$ cat src/rtl/mc_control_fsm.sv
// Registered multicycle MIPS control unit: Moore-decoded datapath controls, stall handshake,
// illegal-opcode pulse and retired-instruction counter. Define MC_CONTROL_BNE_EN to add BNE (S12).
module mc_control_fsm #(
    parameter int              OP_W     = 6,
    parameter int              CNT_W    = 16,
    parameter logic [OP_W-1:0] OP_RTYPE = 6'b000000,
    parameter logic [OP_W-1:0] OP_LW    = 6'b100011,
    parameter logic [OP_W-1:0] OP_SW    = 6'b101011,
    parameter logic [OP_W-1:0] OP_BEQ   = 6'b000100,
    parameter logic [OP_W-1:0] OP_J     = 6'b000010,
    parameter logic [OP_W-1:0] OP_ADDI  = 6'b001000
) (
    input  logic             clk,
    input  logic             reset,
    input  logic [OP_W-1:0]  Op,
    input  logic             mem_ready,
    output logic             PCWrite,
    output logic             PCWriteCond,
    output logic             IorD,
    output logic             MemRead,
    output logic             MemWrite,
    output logic             IRWrite,
    output logic             MemtoReg,
    output logic             RegWrite,
    output logic             RegDst,
    output logic             ALUSrcA,
    output logic [1:0]       PCSource,
    output logic [1:0]       ALUOp,
    output logic [1:0]       ALUSrcB,
    output logic             BranchNe,
    output logic [3:0]       state,
    output logic             illegal_op,
    output logic [CNT_W-1:0] instr_count
);

    typedef enum logic [3:0] {
        S0_FETCH     = 4'd0,
        S1_DECODE    = 4'd1,
        S2_MEMADR    = 4'd2,
        S3_MEMREAD   = 4'd3,
        S4_MEMWB     = 4'd4,
        S5_MEMWRITE  = 4'd5,
        S6_EXEC      = 4'd6,
        S7_RCOMPLETE = 4'd7,
        S8_BRANCH    = 4'd8,
        S9_JUMP      = 4'd9,
        S10_ADDI_EX  = 4'd10,
`ifdef MC_CONTROL_BNE_EN
        S11_ADDI_WB  = 4'd11,
        S12_BRANCHNE = 4'd12
`else
        S11_ADDI_WB  = 4'd11
`endif
    } state_t;

    localparam logic [OP_W-1:0] OP_BNE = 6'b000101;

    state_t           state_p0, state_d;
    logic             illegal_p0, illegal_d;
    logic [CNT_W-1:0] count_p0;
    logic             retire;

    logic pcwrite_c, pcwritecond_c, iord_c, memread_c, memwrite_c, irwrite_c;
    logic memtoreg_c, regwrite_c, regdst_c, alusrca_c;
    logic [1:0] pcsource_c, aluop_c, alusrcb_c;
`ifdef MC_CONTROL_BNE_EN
    logic branchne_c;
`endif

    // Stage p0: state, illegal pulse and retire counter
    always_ff @(posedge clk or posedge reset) begin
        if (reset) begin
            state_p0   <= S0_FETCH;
            illegal_p0 <= 1'b0;
            count_p0   <= '0;
        end else begin
            state_p0   <= state_d;
            illegal_p0 <= illegal_d;
            if (retire)
                count_p0 <= count_p0 + CNT_W'(1);
        end
    end

    always_comb begin
        state_d       = S0_FETCH;
        illegal_d     = 1'b0;
        retire        = 1'b0;
        pcwrite_c     = 1'b0;
        pcwritecond_c = 1'b0;
        iord_c        = 1'b0;
        memread_c     = 1'b0;
        memwrite_c    = 1'b0;
        irwrite_c     = 1'b0;
        memtoreg_c    = 1'b0;
        regwrite_c    = 1'b0;
        regdst_c      = 1'b0;
        alusrca_c     = 1'b0;
        pcsource_c    = 2'b00;
        aluop_c       = 2'b00;
        alusrcb_c     = 2'b00;
`ifdef MC_CONTROL_BNE_EN
        branchne_c    = 1'b0;
`endif
        case (state_p0)
            S0_FETCH: begin
                memread_c = 1'b1;
                alusrcb_c = 2'b01;
                irwrite_c = mem_ready;
                pcwrite_c = mem_ready;
                state_d   = mem_ready ? S1_DECODE : S0_FETCH;
            end
            S1_DECODE: begin
                alusrcb_c = 2'b11;
                if (Op == OP_LW || Op == OP_SW) state_d = S2_MEMADR;
                else if (Op == OP_RTYPE)        state_d = S6_EXEC;
                else if (Op == OP_BEQ)          state_d = S8_BRANCH;
                else if (Op == OP_J)            state_d = S9_JUMP;
                else if (Op == OP_ADDI)         state_d = S10_ADDI_EX;
`ifdef MC_CONTROL_BNE_EN
                else if (Op == OP_BNE)          state_d = S12_BRANCHNE;
`endif
                else                            illegal_d = 1'b1;
            end
            S2_MEMADR: begin
                alusrca_c = 1'b1;
                alusrcb_c = 2'b10;
                // An opcode that changed away from LW/SW here abandons the access
                if (Op == OP_LW)      state_d = S3_MEMREAD;
                else if (Op == OP_SW) state_d = S5_MEMWRITE;
            end
            S3_MEMREAD: begin
                memread_c = 1'b1;
                iord_c    = 1'b1;
                state_d   = mem_ready ? S4_MEMWB : S3_MEMREAD;
            end
            S4_MEMWB: begin
                regwrite_c = 1'b1;
                memtoreg_c = 1'b1;
                retire     = 1'b1;
            end
            S5_MEMWRITE: begin
                iord_c     = 1'b1;
                memwrite_c = mem_ready;
                retire     = mem_ready;
                state_d    = mem_ready ? S0_FETCH : S5_MEMWRITE;
            end
            S6_EXEC: begin
                alusrca_c = 1'b1;
                aluop_c   = 2'b10;
                state_d   = S7_RCOMPLETE;
            end
            S7_RCOMPLETE: begin
                regwrite_c = 1'b1;
                regdst_c   = 1'b1;
                retire     = 1'b1;
            end
            S8_BRANCH: begin
                alusrca_c     = 1'b1;
                aluop_c       = 2'b01;
                pcwritecond_c = 1'b1;
                pcsource_c    = 2'b01;
                retire        = 1'b1;
            end
            S9_JUMP: begin
                pcwrite_c  = 1'b1;
                pcsource_c = 2'b10;
                retire     = 1'b1;
            end
            S10_ADDI_EX: begin
                alusrca_c = 1'b1;
                alusrcb_c = 2'b10;
                state_d   = S11_ADDI_WB;
            end
            S11_ADDI_WB: begin
                regwrite_c = 1'b1;
                retire     = 1'b1;
            end
`ifdef MC_CONTROL_BNE_EN
            S12_BRANCHNE: begin
                alusrca_c     = 1'b1;
                aluop_c       = 2'b01;
                pcwritecond_c = 1'b1;
                pcsource_c    = 2'b01;
                branchne_c    = 1'b1;
                retire        = 1'b1;
            end
`endif
            default: state_d = S0_FETCH;
        endcase
    end

    // Reset masks the S0 decode so no enable is seen while reset is held
    assign PCWrite     = pcwrite_c     & ~reset;
    assign PCWriteCond = pcwritecond_c & ~reset;
    assign IorD        = iord_c        & ~reset;
    assign MemRead     = memread_c     & ~reset;
    assign MemWrite    = memwrite_c    & ~reset;
    assign IRWrite     = irwrite_c     & ~reset;
    assign MemtoReg    = memtoreg_c    & ~reset;
    assign RegWrite    = regwrite_c    & ~reset;
    assign RegDst      = regdst_c      & ~reset;
    assign ALUSrcA     = alusrca_c     & ~reset;
    assign PCSource    = pcsource_c    & {2{~reset}};
    assign ALUOp       = aluop_c       & {2{~reset}};
    assign ALUSrcB     = alusrcb_c     & {2{~reset}};
`ifdef MC_CONTROL_BNE_EN
    assign BranchNe    = branchne_c    & ~reset;
`else
    assign BranchNe    = 1'b0;
`endif
    assign state       = state_p0;
    assign illegal_op  = illegal_p0;
    assign instr_count = count_p0;

endmodule

$ cat config.mk
export PLATFORM = ihp-sg13g2
export DESIGN_NAME = mc_control_fsm
export DESIGN_NICKNAME = d
export VERILOG_FILES = /design/src/rtl/mc_control_fsm.sv
export SDC_FILE = /design/constraint.sdc
export NUM_CORES = 1
export LEC_CHECK = 0
export BUFFER_PORTS_ARGS = -buffer_cell sg13g2_buf_1
export CAP_MARGIN = 20
export CORE_MARGIN = 20
export CORE_UTILIZATION = 50
export CTS_CLUSTER_DIAMETER = 60
export CTS_CLUSTER_SIZE = 7
export DETAILED_ROUTE_END_ITERATION = 12
export PLACE_DENSITY = 0.79
export SLEW_MARGIN = 20
export SYNTH_ARGS = -nofsm -noshare
export SYNTH_HDL_FRONTEND = slang
export SYNTH_SLANG_ARGS = --single-unit
$ cat constraint.sdc
create_clock -name clk -period 1.3 [get_ports clk]
set_clock_uncertainty 0.2 [all_clocks]
set_input_delay 0.13 -clock clk [delete_from_list [all_inputs] [get_ports clk]]
set_output_delay 0.13 -clock clk [all_outputs]
set_load 0.02 [all_outputs]
==> impl_metrics.ini, run 1 <==
[status]
status = finished, violations left
violations = setup timing

[clock_tree]
clk-insertion-delay-late_ps = 200
path_clk_slew_ps = 80
clk_path_buf_depth = 2
cts_tree = built
cts_sinks = 21
cts_buffers = 5
root_buffer = buf_2
cts_htree_levels = 2

[logic_synthesis]
ys_ff_latch = 21
syn_avg_cell_area_um2 = 15.7
yosysUniqueCellTypes = 31
yosys_warnings = 1
synth_cells = 151
synth.largest_area_cell = dfrbpq_1
syn-cell-area_mm2 = 0.00238
ys_seq_area_share_pct = 43.3
synth_nets = 160
synth_area_leaders = dfrbpq_1 (43%), xnor2_1 (7.9%), nand4_1 (4.1%)
ys.flop_type = dfrbpq_1
yosys.area.top_type_share_pct = 43.3

[global_routing]
grt_max_degree = 9
grt_use_total_pct = 6.15
grt_overflow = 0
grt_pass1_wl_um = 8220
antenna_found_initial = 0
grt_pass1_vias = 1220

[run]
max-cap-violations = 0

[floorplan]
core_area_mm2 = 0.00441
num_rows = 17
nWellTaps = 0
ioPinCount = 47
fp.dieW_um = 109
start_util_pct = 53.9
die_h_um = 109
die-area_mm2 = 0.0119

[cells_and_area]
areaGrowthSynthToFinish_pct = 37.3
fillers = 193
final_common_cell = buf_1
multi_input_area_mm2 = 0.00129
final-seq-area_mm2 = 0.00104
final_cell_mix = buf_1 (54), buf_2 (20), dfrbpq_1 (16)
nets = 239
insertedDiodeCount = 0
final_layout_size_suffix_gt1_share_pct = 28.1

[drt]
metal2_length_um = 3650
drt_first_pass_iters = 4
metal3_length_um = 2110
routed_via_density = 6.14
vias = 1419
initialDrtViolationCount = 128
antenna_left = 0
drt_wl_total_um = 6100
post_drt_wl_per_cell_um = 26.4
post-route-drc-count = 0
metal4_length_um = 338

[power_and_ir_drop]
powerDensity_mw_per_mm2 = 443
swShare_pct = 22.1
leakagePower_nw = 97.8
internal-power_mw = 1.13
power_frac_comb_pct = 18.0
p_switching_uw = 319
vdd_drop_max_mv = 2.55
clock_power_share_pct = 15.8
power_frac_seq_pct = 66.2
power.total_mw = 1.45

[sta]
max_freq_mhz = 739
fin_worst_hold_slack_ps = 10.2
hold_violations = 0
setup_viol = 11
drv_slew = 0
worst_pin_slew_ps = 235
drv_fanout = 0
setup_ws_ps = -54.1
rsz0062_at_grt = yes
period_needed_ps = 1350
relSlewSlack_pct = 90.6
finalCritPeriodShare_pct = 104

[critical_path]
path_cells = buf_2 > buf_8 > nor2b_2 > a21oi_2 > and3_2 > buf_8 > nand4_1 > xnor2_1
cp_max_fo = 6
critPathMaxStageDelay_ps = 220
r2r_end = instr_count[11]
cp_slowest_cell = dfrbpq_2
cpMostUsedCell = buf_8
worstSetupPathType = flip-flop to flip-flop
start_kind = flip-flop
cp_top_family = simple AND/OR/NAND/NOR gates
path_buf_inv = 3
r2r_start = state[0]
critical_path.endpoint_type = flip-flop
rr_worst_depth = 8
reg2reg_setup_slack_ps = -50
crit_required_ps = 1180
cp.arrival_ps = 1230

[hold_path]
holdCritStartpoint = Op[0]
hold-path-endpoint = state[3]
hold_depth = 4
min_path_type = primary input to flip-flop

[placement]
hpwlAfterDp_um = 4070
gp_congestion = 0.552
port_buffers = 45
-- cell type report --
cell class                      instances  area share, %
Clock buffer                            5           1.39
Sequential cell                        21           31.8
Clock inverter                          3          0.500
Timing Repair Buffer                   83           25.1
Inverter                                6           1.61
Tie cell                                1          0.222
Multi-Input combinational cell        112           39.4
-- cell families (layout without fill, tap and decap cells) --
| group | Yosys count | after routing | synth area share (%) |
|---|---|---|---|
| and+or+nand+nor | 80 | 80 | 32.1 |
| xor gates and xnor gates | 19 | 19 | 11.6 |
| muxes | 1 | 1 | 0.763 |
| other | 1 | 1 | 0.305 |
| buffers and inverters | 17 | 97 | 7.18 |
| DFF | 21 | 21 | 43.3 |
| AOI/OAI and AO/OA | 12 | 12 | 4.73 |
-- power groups by stage --
stage | Combinational [mW] | Clock (mW) | Sequential [mW]
floorplan | 0.0771 | 0 | 1.00
global placement | 0.185 | 0 | 0.967
detailed placement | 0.189 | 0 | 0.971
CTS | 0.216 | 0.230 | 0.955
global route | 0.279 | 0.255 | 0.958
finish | 0.260 | 0.229 | 0.957
-- flip-flops by register name (all words and copies together) (netlist names) --
name         count
state            4
instr_count     16
illegal_op       1
-- per-stage QoR --
step                      worst slack, ps  utilization [%]  std cells  setup TNS [ps]  instance area (µm²)
after floorplan                     -63.0                -        151            -183                 2390
after global placement               77.7             62.3        206               0                 2750
after detailed placement             13.6             62.3        206               0                 2750
after CTS                          -0.309             67.7        219          -0.309                 2990
after global routing                 -128             74.0        231           -1470                 3260
final                               -54.1             74.0        231            -293                 3260
-- timing repair --
action,in CTS,in global routing
endpoints found under the hold margin,2,1
pin swaps,3,11
gates resized for setup,24,39
setup buffers,4,12
hold buffers,2,1
endpoints found under the setup margin,16,27
-- cell usage after synthesis, types with 4 or more instances --
library cell and n:
and3_1 4, xor2_1 6, and2_1 7, xnor2_1 13, nand3_1 10, dfrbpq_1 21, nor4_1 4, nor3_1 8
inv_1 6, nand4_1 9, nand2_1 12, a21oi_1 6, buf_1 6, o21ai_1 4, nor2_1 10
-- worst max path at each step --
stage	start	to	slack (ps)	cells after the start
global placement	state[0]	ALUSrcB[1]	80	6
floorplan	state[2]	ALUOp[0]	-60	5
global route	state[0]	PCWrite	-130	6
CTS	state[0]	instr_count[8]	-0.3	7
detailed placement	state[0]	state[0]	10	6
finish	state[0]	instr_count[11]	-50	8
-- per-layer routing --
metal	vias to the layer above	global-route usage [%]	part of all wire (%)
Metal4	0	0.0402	5.5
Metal5	-	0	0
Metal3	69	7.79	35
Metal2	660	18.2	60
Metal1	690	-	-
-- worst register-to-register path, stage delays in order, from the launching register on --
cell	delay (ps)
dfrbpq_2	220
buf_2	90
buf_8	70
nor2b_2	80
a21oi_2	60
and3_2	160
buf_8	90
nand4_1	130
xnor2_1	120
Power figures use the tool's default switching activity.
==> run 2, diff against run 1 <==
CELL_PAD_IN_SITES_DETAIL_PLACEMENT = 1   (was not set)
CELL_PAD_IN_SITES_GLOBAL_PLACEMENT = 1   (was not set)
CORE_ASPECT_RATIO = 0.8   (was not set)
CORE_UTILIZATION = 40   (was 50)
MAX_ROUTING_LAYER = Metal4   (was not set)
PLACE_DENSITY = not set   (was 0.79)
PLACE_DENSITY_LB_ADDON = 0.1   (was not set)
==> run 2 against run 1 <==
Effect of this change:
- wire length is 4.1% lower
- non-clock buffer count is 10 lower
- cell count is 4.3% lower
- first-iteration DRC count is 54% lower
- highest routed layer unchanged
- critical path depth is 2 lower
- via count is 7.8% lower
- die area is 16% higher
- maximum frequency is 2.4% higher
- largest power group unchanged
- largest cell class unchanged
- the flow still finishes with violations (setup timing)
- flip-flop and latch count stayed put
==> impl_metrics.ini, run 2 (same netlist as run 1, synthesis figures left out) <==
[cells_and_area]
insertedDiodeCount = 0
layoutNonFillerInstCount = 221
nets = 229
final_common_cell = buf_1
multi_input_area_mm2 = 0.00124
largest_reg_flops = 16
areaGrowthSynthToFinish_pct = 29.6
final_layout_size_suffix_gt1_share_pct = 23.5
final-seq-area_mm2 = 0.00104
fillers = 393
final_cell_mix = buf_1 (50), dfrbpq_1 (17), buf_2 (16)

[sta]
period_needed_ps = 1320
drv_fanout = 0
rsz0062_at_grt = yes
setup-tns-final_ps = -21.8
max_freq_mhz = 757
setup_ws_ps = -21.8
worst_pin_slew_ps = 228
hold_violations = 0
setup_viol = 1
relSlewSlack_pct = 90.9
drv_slew = 0
finalCritPeriodShare_pct = 102

[floorplan]
start_util_pct = 43.0
num_rows = 17
fp.dieW_um = 126
core_area_mm2 = 0.00552
nWellTaps = 0
die-area_mm2 = 0.0137
ioPinCount = 47
die_h_um = 109

[clock_tree]
cts_tree = built
clk-insertion-delay-late_ps = 190
cts_htree_levels = 2
root_buffer = buf_4
clk_path_buf_depth = 2
path_clk_slew_ps = 50
ctsHoldBuffers = 0
cts_buffers = 5
cts_sinks = 21

[drt]
drt_first_pass_iters = 4
routed_via_density = 5.92
post_drt_wl_per_cell_um = 26.5
post-route-drc-count = 0
drt_wl_total_um = 5850
antenna_left = 0
vias = 1308
initialDrtViolationCount = 59

[global_routing]
grt_use_total_pct = 7.76
grt_max_degree = 9
grt_overflow = 0
grt_pass1_vias = 1382
antenna_found_initial = 0
grt_pass1_wl_um = 8780

[hold_path]
hold-path-endpoint = state[1]
holdCritStartpoint = Op[4]
hold_depth = 4
min_path_type = primary input to flip-flop

[critical_path]
crit_required_ps = 970
worstSetupPathType = flip-flop to primary output
critical_path.endpoint_type = primary output
start_kind = flip-flop
cp_max_fo = 5
reg2reg_setup_slack_ps = 60
r2r_end = instr_count[8]
rr_worst_depth = 7
cp.arrival_ps = 990
r2r_start = state[0]

[status]
violations = setup timing
status = finished, violations left

[power_and_ir_drop]
powerDensity_mw_per_mm2 = 480
leakagePower_nw = 148
power_frac_seq_pct = 65.1
power_frac_comb_pct = 15.0
internal-power_mw = 1.17
p_switching_uw = 308
swShare_pct = 20.8
clock_power_share_pct = 19.9
vdd_drop_max_mv = 5.41

[placement]
hpwlAfterDp_um = 4500
gp_congestion = 0.679
port_buffers = 45
placed_cells = 207

[run]
max-cap-violations = 0
## run 2: how the worst max path moves through the flow
| stage | from | end | slack, ps | depth (start not counted) |
|---|---|---|---|---|
| finish | state[0] | ALUSrcB[1] | -20 | 6 |
| global route | state[0] | ALUSrcB[1] | -110 | 6 |
| CTS | state[0] | MemtoReg | -40 | 5 |
| detailed placement | state[3] | instr_count[14] | 20 | 6 |
| global placement | state[0] | instr_count[11] | 80 | 6 |
| floorplan | state[2] | ALUOp[0] | -60 | 5 |
## run 2: power by group through the flow
stage / Combinational, mW / Sequential [mW] / Clock (mW)
floorplan: 0.0771 / 1.00 / 0
global placement: 0.188 / 0.969 / 0
detailed placement: 0.193 / 0.972 / 0
CTS: 0.200 / 0.962 / 0.303
global route: 0.243 / 0.969 / 0.325
finish: 0.222 / 0.964 / 0.294
## run 2: metrics by stage
stage	hold WS (ps)	instance area (µm²)	total power, mW	util (%)	worst slack [ps]
after floorplan	58.6	2390	1.08	-	-63.0
after global placement	69.8	2760	1.16	50.0	84.3
after detailed placement	78.0	2760	1.17	50.0	21.0
after CTS	1.26	2910	1.46	52.8	-36.9
after global routing	28.6	3080	1.54	55.8	-109
final	6.81	3080	1.48	55.8	-21.8
## run 2: critical path: stages (launching register included)
cell and delay (ps):
dfrbpq_2 210, buf_1 80, nor2b_2 70, buf_2 110, nor2_1 60, nor3_1 120
buf_2 140
## run 2: metal layers
metal | global-route usage [%] | wire length [µm] | vias to the layer above
Metal1 | - | - | 671
Metal5 | - | 0 | -
Metal4 | 0 | 50 | 0
Metal2 | 13.5 | 3120 | 625
Metal3 | 9.35 | 2680 | 12
## run 2: timing repair
| action | in CTS | in global routing |
|---|---|---|
| setup buffers | 1 | 6 |
| endpoints found under the setup margin | 16 | 20 |
| resized for setup | 22 | 25 |
| pin swaps | 2 | 8 |
| cloned | 0 | 0 |
## run 2: area by class of cell
| type | count | share of cell area [%] |
|---|---|---|
| multi-input cells | 112 | 40.3 |
| flip-flops and latches | 21 | 33.6 |
| repair buffers | 73 | 21.3 |
| clock buffers | 5 | 2.36 |
| inverters | 6 | 1.71 |
| clock inverters | 3 | 0.530 |
| tie cells | 1 | 0.236 |
==> run 3, diff against run 2 <==
REMOVE_ABC_BUFFERS = 1   (was not set)
==> run 3 against run 2 <==
Effect of this change:
- first-iteration DRC count down 36%
- register-to-register slack got worse by 30 ps
- power is 2.4% higher
- clock power about the same
- maximum frequency up 2.8%
- global-route usage up 0.85 points
- non-clock buffer count is 10 higher
- critical endpoint is now ALUSrcB[0]
- cell count up 4.5%
- the flow now finishes without violations
- hold slack better by 9.0 ps
- clock-buffer cell count is the same
- wire length rose by 7.0%
- via count is 3.1% higher
==> impl_metrics.ini, run 3 (same netlist as run 1, synthesis figures left out) <==
[global_routing]
grt_pass1_wl_um = 9650
antenna_found_initial = 0
grt_use_total_pct = 8.61
grt_overflow = 0
grt_max_degree = 9
grt_pass1_vias = 1465

[placement]
hpwlAfterDp_um = 4600
dp_slack_ps = -40.8
gp_congestion = 0.676
port_buffers = 45
placed_cells = 211

[floorplan]
fp.dieW_um = 126
ioPinCount = 47
start_util_pct = 43.0
core_area_mm2 = 0.00552
num_rows = 17
die-area_mm2 = 0.0137
die_h_um = 109
nWellTaps = 0

[clock_tree]
clk-insertion-delay-late_ps = 190
path_clk_slew_ps = 40
cts_tree = built
clk_path_buf_depth = 2
cts_sinks = 21
cts_buffers = 5
cts_htree_levels = 2
root_buffer = buf_4

[sta]
rsz0062_at_grt = yes
drv_fanout = 0
hold_violations = 0
max_freq_mhz = 778
setup_viol = 0
period_needed_ps = 1290
setup_ws_ps = 14.3
relSlewSlack_pct = 91.4
finalCritPeriodShare_pct = 98.9
drv_slew = 0
worst_pin_slew_ps = 215

[critical_path]
cp_max_fo = 5
critical_path.endpoint_type = primary output
endpoint = ALUSrcB[0]
path_cells = buf_1 > or2_1 > nor3_1 > buf_2
r2r_end = instr_count[8]
cp_top_family = simple AND/OR/NAND/NOR gates
rr_worst_depth = 6
crit_start = state[2]
reg2reg_setup_slack_ps = 30
path_depth = 4
r2r_start = state[0]
path_buf_inv = 2
critPathMaxStageDelay_ps = 200
worstSetupPathType = flip-flop to primary output
cp.arrival_ps = 960
cp_slowest_cell = dfrbpq_2
crit_required_ps = 970
start_kind = flip-flop

[drt]
post-route-drc-count = 0
drt_first_pass_iters = 4
initialDrtViolationCount = 38
drt_wl_total_um = 6260
antenna_left = 0
post_drt_wl_per_cell_um = 27.1
routed_via_density = 5.84
vias = 1348

[cells_and_area]
areaGrowthSynthToFinish_pct = 34.5
layoutNonFillerInstCount = 231
fillers = 387
largest_reg_flops = 16
multi_input_area_mm2 = 0.00126
nets = 239
insertedDiodeCount = 0
final-seq-area_mm2 = 0.00104
final_cell_mix = buf_1 (55), buf_2 (19), dfrbpq_1 (16)
final_common_cell = buf_1
final_layout_size_suffix_gt1_share_pct = 26.8

[power_and_ir_drop]
leakagePower_nw = 142
vdd_drop_max_mv = 2.86
powerDensity_mw_per_mm2 = 474

[status]
status = finished clean

[run]
max-cap-violations = 0

[hold_path]
min_path_type = primary input to flip-flop
run 3: changes by cell type in the layout (fill, tap and decap cells not counted), sizes merged:
cell,previous run,this run
buf,78,88
run 3: worst min path at each step:
stage                    startpoint               to  slack (ps)  cells after the start
CTS                           Op[4]         state[1]          10                      4
global placement    instr_count[15]  instr_count[15]          70                      1
finish                        Op[4]         state[1]          20                      4
detailed placement  instr_count[15]  instr_count[15]          70                      1
floorplan                     Op[3]         state[2]          60                      2
global route                  Op[3]         state[2]          30                      3
run 3: layer usage:
metal	global-route usage [%]	up-vias	wire, µm
Metal4	0	0	109
Metal1	-	697	-
Metal5	-	-	0
Metal2	15.9	634	3500
Metal3	9.61	17	2660
run 3: timing repair:
item                                   CTS  global route
pin swaps                                6            10
gates resized for setup                 35            24
setup buffers                            6             6
endpoints found under the hold margin    0             0
hold buffers                             0             0
setup endpoints to repair               20            26
run 3: tightest hold or removal path, stage by stage:
cell,delay [ps]
buf_1,80
a21oi_1,50
nand2_1,40
nand3_1,70
run 3: cell type report:
class | instances | share of cell area, %
Tie cell | 1 | 0.227
Inverter | 6 | 1.59
Multi-Input combinational cell | 112 | 39.6
Timing Repair Buffer | 83 | 23.4
Sequential cell | 21 | 32.5
Clock inverter | 3 | 0.511
Clock buffer | 5 | 2.27
run 3: stage by stage:
stage               total power [mW]  instance area [µm²]  utilization [%]  hold WS, ps  TNS, ps
finish                          1.51                 3200             57.9         15.8        0
global route                    1.57                 3200             57.9         33.2     -379
CTS                             1.51                 3040             55.0         11.6        0
detailed placement              1.18                 2760             49.9         72.2     -137
global placement                1.17                 2760             49.9         69.4    -19.0
floorplan                       1.08                 2240                -         58.6    -1920
run 3: where the power goes:
part	internal [mW]	switching, mW
clock	0.149	0.144
combinational	0.106	0.161
sequential	0.937	0.0171
